--- config.mk ---
export PLATFORM = ihp-sg13g2
export DESIGN_NAME = reg_dump_reader
export DESIGN_NICKNAME = d
export VERILOG_FILES = /design/src/rtl/reg_dump_reader_pkg.sv /design/src/rtl/reg_dump_reader_byte_assembler.sv /design/src/rtl/reg_dump_reader.sv
export SDC_FILE = /design/constraint.sdc
export NUM_CORES = 1
export LEC_CHECK = 0
export ABC_AREA = 1
export BUFFER_PORTS_ARGS = -buffer_cell sg13g2_buf_2
export CAP_MARGIN = 30
export CORE_ASPECT_RATIO = 0.7
export CORE_UTILIZATION = 58
export DETAILED_ROUTE_END_ITERATION = 8
export HOLD_SLACK_MARGIN = 0.03
export PLACE_DENSITY = 0.87
export SYNTH_ARGS = -nofsm -noshare
export SYNTH_HDL_FRONTEND = slang
export SYNTH_SLANG_ARGS = --single-unit
--- constraint.sdc ---
create_clock -name CLK -period 1.6 [get_ports CLK]
set_input_delay 0.24 -clock CLK [delete_from_list [all_inputs] [get_ports CLK]]
set_output_delay 0.24 -clock CLK [all_outputs]
set_load 0.02 [all_outputs]
--- src/rtl/reg_dump_reader_pkg.sv ---
// Shared definitions for the register dump reader.
//   - Scan FSM state enumeration.
//   - Field widths for register index, byte lane, byte and assembled word.
//   - Width of the settle counter (enough for SETTLE_CYCLES up to 15).
package reg_dump_reader_pkg;

  localparam int unsigned REG_IDX_W    = 5;
  localparam int unsigned LANE_W       = 2;
  localparam int unsigned WORD_W       = 32;
  localparam int unsigned BYTE_W       = 8;
  localparam int unsigned SETTLE_CNT_W = 4;

  typedef enum logic [2:0] {
    IDLE,
    SETTLE,
    SAMPLE,
    EMIT,
    FINISH
  } state_t;

endpackage

--- src/rtl/reg_dump_reader_byte_assembler.sv ---
// byte_assembler: 32-bit word register built from four byte lanes.
// Ports:
//   CLK, reset  - clock, synchronous active-high reset (clears word)
//   clear       - synchronous clear of the whole word
//   wr_en       - write byte_in into the lane selected by lane
//   lane        - byte lane select (0 = bits 7:0 ... 3 = bits 31:24)
//   byte_in     - byte to insert
//   word        - assembled word
module byte_assembler
  import reg_dump_reader_pkg::*;
(
  input  logic              CLK,
  input  logic              reset,
  input  logic              clear,
  input  logic              wr_en,
  input  logic [LANE_W-1:0] lane,
  input  logic [BYTE_W-1:0] byte_in,
  output logic [WORD_W-1:0] word
);

  always_ff @(posedge CLK) begin
    if (reset || clear) begin
      word <= '0;
    end else if (wr_en) begin
      word[BYTE_W*lane +: BYTE_W] <= byte_in;
    end
  end

endmodule

--- src/rtl/reg_dump_reader.sv ---
// reg_dump_reader: walks a range of processor registers through the byte-wide
// debug port, assembling each register into a 32-bit word and handing it out
// over a valid/ready interface.
// Ports:
//   CLK, reset          - clock, synchronous active-high reset
//   start               - begin a scan (only honoured when idle)
//   first_reg, last_reg - inclusive register range, captured on start;
//                         the range wraps 31 -> 0
//   user_addr, reg_bits - register / byte-lane select to the processor
//   register_out_user   - byte returned by the processor
//   dump_valid/ready    - word handshake; dump_data/dump_reg hold the word
//   busy                - scan in progress (through the done cycle)
//   done                - one-cycle pulse after the last word is accepted
module reg_dump_reader
  import reg_dump_reader_pkg::*;
#(
  parameter int unsigned SETTLE_CYCLES = 1
) (
  input  logic                 CLK,
  input  logic                 reset,
  input  logic                 start,
  input  logic [REG_IDX_W-1:0] first_reg,
  input  logic [REG_IDX_W-1:0] last_reg,
  output logic [REG_IDX_W-1:0] user_addr,
  output logic [LANE_W-1:0]    reg_bits,
  input  logic [BYTE_W-1:0]    register_out_user,
  output logic                 dump_valid,
  input  logic                 dump_ready,
  output logic [WORD_W-1:0]    dump_data,
  output logic [REG_IDX_W-1:0] dump_reg,
  output logic                 busy,
  output logic                 done
);

  localparam logic [SETTLE_CNT_W-1:0] SETTLE_LAST = SETTLE_CNT_W'(SETTLE_CYCLES - 1);
  localparam logic [LANE_W-1:0]       LAST_LANE   = '1;

  state_t                  state;
  state_t                  state_nxt;
  logic [REG_IDX_W-1:0]    last_q;
  logic [SETTLE_CNT_W-1:0] settle_cnt;
  logic                    settle_done;
  logic                    accept;
  logic                    last_word;
  logic                    asm_clear;
  logic                    asm_wr;

  assign settle_done = (settle_cnt == SETTLE_LAST);
  assign accept      = (state == EMIT) && dump_ready;
  assign last_word   = (user_addr == last_q);
  assign asm_clear   = (state == IDLE) && start;
  assign asm_wr      = (state == SAMPLE);

  assign dump_valid  = (state == EMIT);
  assign busy        = (state != IDLE);
  assign done        = (state == FINISH);

  always_ff @(posedge CLK) begin
    if (reset) begin
      state <= IDLE;
    end else begin
      state <= state_nxt;
    end
  end

  always_comb begin
    state_nxt = state;
    unique case (state)
      IDLE:    if (start) state_nxt = SETTLE;
      SETTLE:  if (settle_done) state_nxt = SAMPLE;
      SAMPLE:  state_nxt = (reg_bits == LAST_LANE) ? EMIT : SETTLE;
      EMIT:    if (accept) state_nxt = last_word ? FINISH : SETTLE;
      FINISH:  state_nxt = IDLE;
      default: state_nxt = IDLE;
    endcase
  end

  // Select lines and dump_reg only move on the transitions that leave a
  // state, so they are frozen for the whole of SETTLE and EMIT.
  always_ff @(posedge CLK) begin
    if (reset) begin
      user_addr  <= '0;
      reg_bits   <= '0;
      last_q     <= '0;
      settle_cnt <= '0;
      dump_reg   <= '0;
    end else begin
      unique case (state)
        IDLE: begin
          if (start) begin
            user_addr  <= first_reg;
            last_q     <= last_reg;
            reg_bits   <= '0;
            settle_cnt <= '0;
          end
        end
        SETTLE: begin
          settle_cnt <= settle_done ? '0 : settle_cnt + 1'b1;
        end
        SAMPLE: begin
          if (reg_bits == LAST_LANE) begin
            dump_reg <= user_addr;
          end else begin
            reg_bits <= reg_bits + 1'b1;
          end
        end
        EMIT: begin
          if (accept && !last_word) begin
            user_addr <= user_addr + 1'b1;
            reg_bits  <= '0;
          end
        end
        default: ;
      endcase
    end
  end

  byte_assembler u_asm (
    .CLK     (CLK),
    .reset   (reset),
    .clear   (asm_clear),
    .wr_en   (asm_wr),
    .lane    (reg_bits),
    .byte_in (register_out_user),
    .word    (dump_data)
  );

endmodule

Word level (Yosys, flattened, before mapping)
Cells that the tools add are included.
{"block": "totals", "ff_bits": 56}
{"block": "op_classes", "eq_ne": 11, "add_sub_neg": 4, "reduce_logical": 17, "mux": 17, "shifts": 2}
{"operator": "$neg 5->34", "count": 1}
{"operator": "$shift 8x34->32 const A", "count": 1}
{"operator": "$shiftx 8x34->32", "count": 1}
{"operator": "$bwmux 32", "count": 1}
{"operator": "$mux 3", "count": 4}
{"operator": "$pmux 3 s4", "count": 1}
{"operator": "$mux 5", "count": 2}
{"operator": "$pmux 5 s2", "count": 1}
{"operator": "$mux 2", "count": 4}
{"operator": "$mux 4", "count": 2}
{"operator": "$pmux 4 s2", "count": 1}
{"operator": "$eq 3x2->1 const B", "count": 2}
{"operator": "$ne 2x2->1 const B", "count": 3}
{"operator": "$pmux 2 s3", "count": 1}
{"operator": "$reduce_and 2->1", "count": 3}
{"operator": "$reduce_and 3->1", "count": 2}
{"operator": "$reduce_bool 3->1", "count": 2}
{"operator": "$add 5x1->5 const B", "count": 1}
{"operator": "$eq 5x5->1", "count": 1}
{"operator": "$add 4x1->4 const B", "count": 1}
{"operator": "$logic_not 4->1", "count": 1}
{"operator": "$ne 2x1->1 const B", "count": 2}
{"operator": "$reduce_and 4->1", "count": 1}
{"operator": "$reduce_bool 2->1", "count": 2}
{"operator": "8 further kinds", "count": 10}

Depth between registers and ports, before layout
Gate-level depths: netlist of the first run.
{"block": "depth", "word_depth": 5, "ltp_mapped": 9, "depth_no_buf": 8}

By module
A second synthesis of the first run with hierarchy kept.
{"block": "hier_totals", "cells_unflattened": 375, "area_unflattened_um2": 5434.1}
{"mod": "byte_assembler", "cells_per_inst": 190, "area_each_um2": 2915.7, "seq_area_each_um2": 1567.6, "n_inst": 1}
{"mod": "reg_dump_reader", "cells_per_inst": 185, "area_each_um2": 2518.3, "seq_area_each_um2": 1175.7, "n_inst": 1}

Worst setup path after synthesis of the first run
No wires, ideal clock.
{"block": "synth_path", "kind": "register -> register", "startpoint": "reg user_addr[0]", "endpoint": "reg user_addr[2]", "setup_time_ps": 118, "path_buffers": 0, "stages_incl_launch_ff": 9, "arrival_time_ps": 905, "period_less_slack_ps": 1023, "slack_ps": 577, "path_cell_list": "dfrbpq_1 xnor2_1 nand2_1 nor2b_2 nand3_1 nand3_1 nand2_1 nand2_1 nor2b_2"}
{"block": "synth_between", "elab_chain_cells": 5, "word_cells_on_any_way": 8, "cone_classes": "1 x add/sub; 2 x eq/ne; 2 x mux; 3 x reduce/logical"}
{"element": "start: declaration", "line": "reg_dump_reader.sv:24", "rtl": "output logic [REG_IDX_W-1:0] user_addr,"}
{"element": "start signal: assignment", "line": "reg_dump_reader.sv:91", "rtl": "user_addr <= first_reg;"}
{"element": "start signal: assignment", "line": "reg_dump_reader.sv:109", "rtl": "user_addr <= user_addr + 1'b1;"}
{"element": "branches (longest 5 deep; another with $add 5x1->5)"}
Several ways; the timed one is not identified. The select of a mux whose other input is x is not followed.
A chain may end at the register's enable or synchronous reset.

Worst setup path after layout of the first run
{"block": "layout_path", "startpoint": "reg state[0]", "endpoint": "reg user_addr[4]"}
{"block": "layout_between", "elab_chain_cells": 5, "word_cells_on_any_way": 9, "cone_classes": "3 x eq/ne; 1 x mux; 5 x reduce/logical"}
{"element": "start: declaration", "line": "reg_dump_reader.sv:38", "rtl": "state_t state;"}
{"element": "start signal: assignment", "line": "reg_dump_reader.sv:62", "rtl": "state <= state_nxt;"}
{"element": "$eq 3x2->1", "line": "reg_dump_reader.sv:49, reg_dump_reader.sv:88"}
{"element": "$logic_and 1x1->1", "line": "reg_dump_reader.sv:49", "rtl": "assign accept = (state == EMIT) && dump_ready;"}
{"element": "$logic_and 1x1->1", "line": "reg_dump_reader.sv:108", "rtl": "if (accept && !last_word) begin"}
{"element": "$ne 2x1->1 (no line)"}
{"element": "$reduce_and 3->1 (no line)"}
Several ways; a longest one is shown, not always the timed one.

==> results of run 1 <==
==> stage by stage <==
stage / worst slack, ns / area [µm²] / util (%) / hold WS [ns] / total power [W]
finish: 0.261 / 6110 / 73.5 / 0.167 / 0.00282
global placement: 0.372 / 5980 / 72.0 / 0.275 / 0.00235
floorplan: 0.577 / 5350 / - / 0.288 / 0.00225
CTS: 0.254 / 6110 / 73.5 / 0.162 / 0.00283
detailed placement: 0.292 / 5980 / 72.0 / 0.280 / 0.00236
global route: 0.0946 / 6110 / 73.5 / 0.156 / 0.00292
==> report_power, final <==
part | switching, W | internal (W)
sequential | 0.0000373 | 0.00196
combinational | 0.000212 | 0.000131
clock | 0.000277 | 0.000207
==> cells by family (layout without fill, tap and decap cells) <==
family	count (synthesis)	in the layout	share of synthesized area, %
AOI/OAI and AO/OA	99	99	18.4
and+or+nand+nor	89	89	16.1
buffers and inverters	59	144	8.21
DFF	56	56	55.4
xor gates and xnor gates	6	6	1.76
other	1	56	0.147
==> area by class of cell <==
type                       instances  area share (%)
sequential                        56            44.9
multi-input combinational        194            29.3
timing repair buffer              90            12.7
tie                               56            6.65
inverter                          45            4.31
clock buffer                       9            2.14
==> metal layers <==
layer,global-route usage (%),vias to the layer above
Metal1,-,1295
Metal2,22.8,1079
Metal3,14.2,58
Metal4,0,2
Metal5,0,-
==> final timing paths <==
path | startpoint | end | slack [ns] | cells past startpoint
worst min-delay path | last_reg[2] | last_q[2] | 0.17 | 3
worst min register to register | u_asm.word[10] | u_asm.word[10] | 0.29 | 2
worst max-delay path | state[0] | user_addr[4] | 0.26 | 6
worst max register to register | state[0] | user_addr[4] | 0.26 | 6
==> placed cells by master, fill, tap and decap left out, drive strengths merged <==
master and n:
dfrbpq 56, nand3 16, xnor2 5, nand2b 4, o21ai 45, a22oi 1, inv 45, nor4 2
or3 1, nor2b 14, nand4 3, tiehi 56, a21o 1, nor2 14, buf 99, a21oi 52
nor3 6, nand2 29, xor2 1
==> worst max-delay path: cells and delay by family, from the launching register on <==
kind	cells	cell delay (ns)
flip-flops	1	0.26
AND/OR/NAND/NOR	6	0.96
==> run metrics, run 1 <==
outcome completed; Vias approximately 2400; minimum clock period 1.34 ns; vias in the first global route about 2500; filler cell count 400; #FFs+latches synth 56; clk buf depth 2; fmax about 750 MHz; first-pass GRT wire length 16.2 mm; # diodes 0; initial DRC count around 180; top cells by instance count after synthesis 56 x dfrbpq_1, 51 x a21oi_1, 45 x o21ai_1; top layer in use Metal5; Critical Path End Type register; global route overflow 0; maximum fanout along the worst path 6; Final period util a little over four fifths; initial antenna violation count 0; share of layout cells above drive strength 1 roughly a fifth; non-filler cells in the finished layout between 400 and 500; total wire length between 10 and 15 mm; Metal4 wire length approximately 330 µm; Slew Viols, Final 0; final hold vios 0; PD cells between 400 and 500 nW/µm²; Die H approximately 110 µm; port buffer count 68; IO Pins between 60 and 70; cts repair resizes 0; Tap Cells 0; placement row count 20; GRT Total Usage 8.95%; HP Class input port to register; sequential area share after synthesis between 50% and 60%; Metal2 Wirelength approximately 5.4 mm; Reg area around 2700 µm²; leakage between 150 and 200 nW; Post-DRT Antenna Nets 0; Clock transition at path regs approximately 0.050 ns; CP max stage cell nand3_1; multi-input combinational cell area roughly 1800 µm²; CTS buffer count 9; hpwl dp between 8 and 9 mm; Area growth syn-to-layout 23.5%; setup TNS 0 ns; VDD IR max between 4 and 5 mV; die area between 15000 and 20000 µm²; yosys warns 1; final setup violation count 0; Final Skew roughly 0.0065 ns; Largest register FFs 32; Cells after DPL around 440; Syn Area/Cell approximately 16 µm²; DRT Pass-1 Iters 4; routed len/inst approximately 23 µm; Worst path most repeated cell nand2_1; core area 8310 µm²; clock latency on the worst-skew pair 0.24 ns; Least-Margin Pin Slew 0.317 ns; Initial Utilization 59.5%; remaining routing DRC violations 0; WP data arrival roughly 1.5 ns; pin count of the biggest net entering global routing 9; ys flop type dfrbpq_1; CP required 1.72 ns; unrepaired setup endpoints after global routing no; CP max stage delay approximately 0.31 ns; htree depth 3; critical path class register to register; Max Cap Violations 0; CTS Hold Bufs 0; top cell type's share of synthesized area a little under three fifths; final net count about 470; post-synth top area cell dfrbpq_1; most flop-heavy register u_asm.word; Die W between 100 and 150 µm; RD Place Congestion 0.502; max-fanout violation count 0; leading post-synthesis cells by cell area dfrbpq_1 55%, a21oi_1 9.4%, o21ai_1 8.3%; root buffer cell buf_4; Syn Std Cell Area between 4000 and 5000 µm²; most frequent cell after synthesis dfrbpq_1; worst-path cell chain nand3_1 -> nand2_1 -> nand3_1 -> nand2_1 -> nand2_1 -> nor2b_2; Post-Syn Instances 310; relative slew slack ~87%; total setup buffers inserted after CTS 0; Vias/cell roughly 5.4; Metal3 wire len between 4 and 5 mm; Yosys cell types 29; CTS tree done; clock sink count 56; Worst setup SP type register
Power figures use the tool's default switching activity.
==> run 2: changes to the inputs <==
--- a/config.mk
+++ b/config.mk
@@ -9,10 +9,10 @@
 export BUFFER_PORTS_ARGS = -buffer_cell sg13g2_buf_2
 export CAP_MARGIN = 30
 export CORE_ASPECT_RATIO = 0.7
-export CORE_UTILIZATION = 58
+export CORE_UTILIZATION = 49
 export DETAILED_ROUTE_END_ITERATION = 8
 export HOLD_SLACK_MARGIN = 0.03
-export PLACE_DENSITY = 0.87
+export PLACE_DENSITY = 0.78
 export SYNTH_ARGS = -nofsm -noshare
 export SYNTH_HDL_FRONTEND = slang
 export SYNTH_SLANG_ARGS = --single-unit
==> constraint.sdc (replaced) <==
create_clock -name CLK -period 1.2 [get_ports CLK]
set_input_delay 0.18 -clock CLK [delete_from_list [all_inputs] [get_ports CLK]]
set_output_delay 0.18 -clock CLK [all_outputs]
set_load 0.02 [all_outputs]
==> run 2 against run 1 <==
Clock power increased by 35%. Clock skew decreased by 0.0024 ns. Flip-flop and latch count is the same. Count of clock-buffer cells in the layout is the same. Core utilization shrank 6.2 points. Non-clock buffer count grew 21. Routed wire length rose by 3.6%. First-iteration DRC count is 9.1% lower. Sequential power increased by 32%. Critical path type unchanged.
==> run metrics, run 2 (same netlist as run 1, synthesis figures left out) <==
total wire length 10.7 mm (was 10.3 mm); Cells after DPL 448 (was 441); CTS buffer count 9 (unchanged); Area growth syn-to-layout 29.2% (was 23.5%); root buffer cell buf_4 (unchanged); clock latency on the worst-skew pair 0.23 ns (was 0.24 ns); outcome completed (unchanged); CP required 1.32 ns (was 1.72 ns); max-fanout violation count 0 (unchanged); PD cells 600 nW/µm² (was 462 nW/µm²); initial antenna violation count 0 (unchanged); hold slack 0.110 ns (was 0.167 ns); clock sink count 56 (unchanged); worst path bufs/invs 4 (was 0); hpwl dp 8.31 mm (was 8.48 mm); final net count 495 (was 474); port buffer count 68 (unchanged); share of layout cells above drive strength 1 24.8% (was 20.7%); pin count of the biggest net entering global routing 9 (unchanged); Die W 155 µm (was 145 µm); core area 9490 µm² (was 8310 µm²); critical path class register to register (unchanged); remaining routing DRC violations 0 (unchanged); final hold vios 0 (unchanged); fmax 857 MHz (was 747 MHz); DRT Pass-1 Iters 4 (unchanged); RD Place Congestion 0.485 (was 0.502); minimum clock period 1.17 ns (was 1.34 ns); Metal4 wire length 223 µm (was 328 µm); Max Cap Violations 0 (unchanged); htree depth 3 (unchanged); die area 18500 µm² (was 16300 µm²); HP Class input port to register (unchanged); routed len/inst 22.7 µm (was 22.9 µm); CP max stage cell dfrbpq_2 (was nand3_1); Metal2 Wirelength 5.62 mm (was 5.39 mm); GRT Total Usage 7.73% (was 8.95%); family with the most delay on the worst path simple AND/OR/NAND/NOR gates (unchanged); CP max stage delay 0.21 ns (was 0.31 ns); placed inst area 6090 µm² (was 5980 µm²); Worst path most repeated cell nand3_1 (was nand2_1); most flop-heavy register u_asm.word (unchanged); CTS tree done (unchanged); clk buf depth 2 (unchanged); Finished Core Util 67.4% (was 73.5%); Die H 119 µm (was 112 µm); placement row count 21 (was 20); most frequent cells in the layout 75 x buf_2, 56 x tiehi, 52 x dfrbpq_1 (was 68 x buf_2, 56 x dfrbpq_1, 56 x tiehi); global route overflow 0 (unchanged); relative slew slack 90.1% (was 87.4%); Vias 2482 (was 2434); worst-path cell chain inv_4 -> nand3_1 -> buf_8 -> inv_8 -> nand3_1 -> nand3_1 -> buf_1 -> nand2_1 -> nand2_1 -> nor2b_2 (was nand3_1 -> nand2_1 -> nand3_1 -> nand2_1 -> nand2_1 -> nor2b_2); Vias/cell 5.27 (was 5.41); WP data arrival 1.29 ns (was 1.46 ns); Final Skew 0.00414 ns (was 0.00655 ns); commonest non-fill, non-tap cell in the layout buf_2 (unchanged); Critical Path End Type register (unchanged); leakage 223 nW (was 167 nW); Worst setup SP type register (unchanged); IO Pins 69 (unchanged); # diodes 0 (unchanged); Final period util 97.3% (was 83.7%); Metal3 wire len 4.84 mm (was 4.59 mm); VDD IR max 7.93 mV (was 4.62 mV); Clock transition at path regs 0.05 ns (about the same); maximum fanout along the worst path 4 (was 6); Tap Cells 0 (unchanged); filler cell count 498 (was 400); Initial Utilization 52.2% (was 59.5%); initial DRC count 159 (was 175); Slew Viols, Final 0 (unchanged); Final Instance Area 6390 µm² (was 6110 µm²); final setup violation count 0 (unchanged); Largest register FFs 32 (unchanged); Post-DRT Antenna Nets 0 (unchanged); non-filler cells in the finished layout 471 (was 450); first-pass GRT wire length 16.0 mm (was 16.2 mm); Least-Margin Pin Slew 0.248 ns (was 0.317 ns); vias in the first global route 2483 (was 2522)
==> run 2: changes by cell type in the layout (fill, tap and decap cells not counted), sizes merged <==
cell	change
buf	+21
==> run 2: layout make-up <==
type | instances | area [µm²] | share of cell area, %
clock buffers | 9 | 131 | 2.04
flip-flops and latches | 56 | 2750 | 43.0
repair buffers | 111 | 1030 | 16.1
tie cells | 56 | 406 | 6.36
multi-input cells | 194 | 1810 | 28.4
inverters | 45 | 263 | 4.12
==> run 2: repair_timing <==
action / 4_1_cts / 5_1_grt
hold buffers: 0 / 0
setup buffers: 3 / 12
resized for setup: 0 / 18
endpoints found under the setup margin: 2 / 30
hold endpoints to repair: 0 / 0
pin swaps: 1 / 6
==> run 2: final timing paths <==
path                                    start            end  slack, ns  cells past startpoint
worst max-delay path                 state[2]   user_addr[4]       0.03                     10
worst min-delay path              last_reg[3]      last_q[3]       0.11                      3
worst max register to register       state[2]   user_addr[4]       0.03                     10
worst min register to register  u_asm.word[6]  u_asm.word[6]       0.29                      2
==> run 2: worst reg2reg max path, stage by stage (launching register included) <==
cell and delay, ns:
dfrbpq_2 0.21, inv_4 0.04, nand3_1 0.15, buf_8 0.13, inv_8 0.03, nand3_1 0.13
nand3_1 0.12, buf_1 0.10, nand2_1 0.05, nand2_1 0.06, nor2b_2 0.04
==> run 2: metrics by stage <==
step / setup WS (ns) / setup TNS [ns] / total power (W)
global route: -0.0671 / -0.376 / 0.00397
floorplan: 0.177 / 0 / 0.00299
global placement: 0.0682 / 0 / 0.00315
detailed placement: -0.00554 / -0.00554 / 0.00317
finish: 0.0329 / 0 / 0.00384
CTS: 0.00165 / 0 / 0.00382
==> run 2: layer usage <==
layer / share of wire, % / GRT usage, % / up-vias
Metal1: - / - / 1333
Metal2: 53 / 18.9 / 1095
Metal3: 45 / 12.7 / 54
Metal4: 2.1 / 0 / 0
Metal5: 0 / 0 / -
==> run 2: report_power, final <==
group,internal (W),switching [W],total [W]
logic,0.000210,0.000317,0.000527
registers,0.00261,0.0000414,0.00265
clock network,0.000277,0.000377,0.000654
total,0.00310,0.000735,0.00384
==> run 3: changes to the inputs <==
--- a/config.mk
+++ b/config.mk
@@ -9,10 +9,12 @@
 export BUFFER_PORTS_ARGS = -buffer_cell sg13g2_buf_2
 export CAP_MARGIN = 30
 export CORE_ASPECT_RATIO = 0.7
-export CORE_UTILIZATION = 49
+export CORE_UTILIZATION = 54
+export CTS_CLUSTER_DIAMETER = 60
 export DETAILED_ROUTE_END_ITERATION = 8
+export GPL_TIMING_DRIVEN = 0
 export HOLD_SLACK_MARGIN = 0.03
-export PLACE_DENSITY = 0.78
+export PLACE_DENSITY = 0.81
 export SYNTH_ARGS = -nofsm -noshare
 export SYNTH_HDL_FRONTEND = slang
 export SYNTH_SLANG_ARGS = --single-unit
==> constraint.sdc (replaced) <==
create_clock -name CLK -period 1.26 [get_ports CLK]
set_input_delay 0.189 -clock CLK [delete_from_list [all_inputs] [get_ports CLK]]
set_output_delay 0.189 -clock CLK [all_outputs]
set_load 0.02 [all_outputs]
==> run 3 against run 2 <==
Flip-flop and latch count is the same. First-iteration DRC count decreased by 20%. Routed wire length down 3.7%. Highest routed layer is now Metal5. Via count up 0.81%. Sequential share of layout area increased by 0.18 points. Core utilization grew 6.6 points.
==> run metrics, run 3 (same netlist as run 1, synthesis figures left out) <==
leakage 171 nW (was 223 nW); Largest register FFs 32 (unchanged); CTS buffer count 9 (unchanged); FF-to-FF Start state[2] (unchanged); remaining routing DRC violations 0 (unchanged); pin count of the biggest net entering global routing 9 (unchanged); minimum clock period 1.16 ns (was 1.17 ns); Comb pwr share 13.0% (was 13.7%); Vias 2502 (was 2482); Die W 149 µm (was 155 µm); DRT Pass-1 Iters 4 (unchanged); Net Sw Power 0.000694 W (was 0.000735 W); most flop-heavy register u_asm.word (unchanged); CP max stage delay 0.21 ns (about the same); placement row count 20 (was 21); root buffer cell buf_4 (unchanged); clk buf depth 2 (unchanged); non-filler cells in the finished layout 467 (was 471); routed len/inst 22.1 µm (was 22.7 µm); max-fanout violation count 0 (unchanged); die area 17200 µm² (was 18500 µm²); P_int 0.00294 W (was 0.00310 W); Area growth syn-to-layout 28.5% (was 29.2%); Tap Cells 0 (unchanged); hpwl dp 8.07 mm (was 8.31 mm); flop2flop setup slack 0.1 ns (was 0.03 ns); unrepaired setup endpoints after global routing no; vias in the first global route 2585 (was 2483); Seq pwr share 69.6% (was 69.2%); Clock transition at path regs 0.05 ns (about the same); # diodes 0 (unchanged); final hold vios 0 (unchanged); VDD IR max 9.42 mV (was 7.93 mV); Post-Place Worst Slack -0.196 ns (was -0.00554 ns); clock sink count 56 (unchanged); WHS Path Cells 3 (unchanged); critical path class register to register (unchanged); share of layout cells above drive strength 1 26.1% (was 24.8%); hold path start last_reg[1] (was last_reg[3]); most frequent cells in the layout 82 x buf_2, 56 x tiehi, 53 x dfrbpq_1 (was 75 x buf_2, 56 x tiehi, 52 x dfrbpq_1); PD cells 571 nW/µm² (was 600 nW/µm²); relative slew slack 91.1% (was 90.1%); port buffer count 68 (unchanged); filler cell count 418 (was 498); WHS Endpoint last_q[1] (was last_q[3]); htree depth 3 (unchanged); Clock power frac 17.4% (was 17.1%); Vias/cell 5.36 (was 5.27); Post-DRT Antenna Nets 0 (unchanged); Slew Viols, Final 0 (unchanged); Max Cap Violations 0 (unchanged); setup TNS 0 ns (unchanged); Cells after DPL 446 (was 448); Final Skew 0.00452 ns (was 0.00414 ns); first-pass GRT wire length 16.0 mm (about the same); FF-to-FF End user_addr[4] (unchanged); Worst setup SP type register (unchanged); final setup violation count 0 (unchanged); HP Class input port to register (unchanged); core area 8600 µm² (was 9490 µm²); CTS tree done (unchanged); Critical Path End Type register (unchanged); initial DRC count 127 (was 159); final net count 491 (was 495); RD Place Congestion 0.503 (was 0.485); WP data arrival 1.28 ns (was 1.29 ns); total wire length 10.3 mm (was 10.7 mm); outcome completed (unchanged); CP max stage cell dfrbpq_2 (unchanged); commonest non-fill, non-tap cell in the layout buf_2 (unchanged); CP required 1.38 ns (was 1.32 ns); clock latency on the worst-skew pair 0.23 ns (about the same); global route overflow 0 (unchanged); worst setup margin 0.0967 ns (was 0.0329 ns); fmax 860 MHz (was 857 MHz); Initial Utilization 57.5% (was 52.2%); maximum fanout along the worst path 8 (was 4); Final period util 92.3% (was 97.3%); Least-Margin Pin Slew 0.223 ns (was 0.248 ns); worst-path cell chain inv_4 -> nand3_1 -> buf_8 -> buf_8 -> nand2_2 -> nand3_1 -> buf_1 -> nand2_1 -> nand2_1 -> nor2b_2 (was inv_4 -> nand3_1 -> buf_8 -> inv_8 -> nand3_1 -> nand3_1 -> buf_1 -> nand2_1 -> nand2_1 -> nor2b_2); CTS Hold Bufs 0 (unchanged); switching power share of the total 19.1% (was 19.2%); initial antenna violation count 0 (unchanged); Die H 115 µm (was 119 µm); GRT Total Usage 8.39% (was 7.73%); hold slack 0.116 ns (was 0.110 ns); IO Pins 69 (unchanged); Reg2Reg Depth 10 (unchanged)
## run 3: changes by cell type in the layout (fill, tap and decap cells not counted), sizes merged
cell	delta
buf	-4
## run 3: timing repair
action,4_1_cts,5_1_grt
resized for setup,11,15
pin swaps,3,3
endpoints found under the setup margin,24,41
setup buffers,7,5
## run 3: worst max-delay path, delay by kind of cell (launching register included)
kind | cells | cell delay (ns)
buf+inv | 4 | 0.34
simple gates | 6 | 0.51
flops | 1 | 0.21
## run 3: layout make-up
type,instances,area [µm²],share of cell area [%]
Sequential cell,56,2750,43.2
Multi-Input combinational cell,194,1820,28.6
Timing Repair Buffer,93,842,13.2
Tie cell,56,406,6.39
Inverter,45,267,4.19
Buffer,14,147,2.31
Clock buffer,9,131,2.05
## run 3: worst max path at each step
stage | startpoint | end | cells after the start
global route | state[1] | u_asm.word[7] | 8
floorplan | user_addr[0] | user_addr[2] | 8
detailed placement | state[1] | user_addr[4] | 8
global placement | state[1] | user_addr[2] | 8
finish | state[2] | user_addr[4] | 10
CTS | state[2] | reg_bits[1] | 11
## run 3: routing by layer
metal	wire, µm	global-route usage (%)	vias to the layer above
Metal1	-	-	1325
Metal2	5450	20.7	1102
Metal3	4500	13.6	73
Metal4	344	0.251	2
Metal5	3	0	-
## run 3: power groups by stage
stage          Clock (W)  Combinational, W  Sequential (W)
2_1_floorplan          0          0.000272         0.00258
3_3_place_gp           0          0.000420         0.00256
3_5_place_dp           0          0.000439         0.00256
4_1_cts         0.000646          0.000454         0.00253
5_1_grt         0.000708          0.000522         0.00253
6_report        0.000632          0.000472         0.00253
## run 3: metrics by stage
step	power (W)	util (%)	cell area [µm²]
CTS	0.00363	73.0	6270
global route	0.00376	73.9	6360
finish	0.00363	73.9	6360
floorplan	0.00285	-	5350
detailed placement	0.00300	70.4	6060
global placement	0.00298	69.3	5960
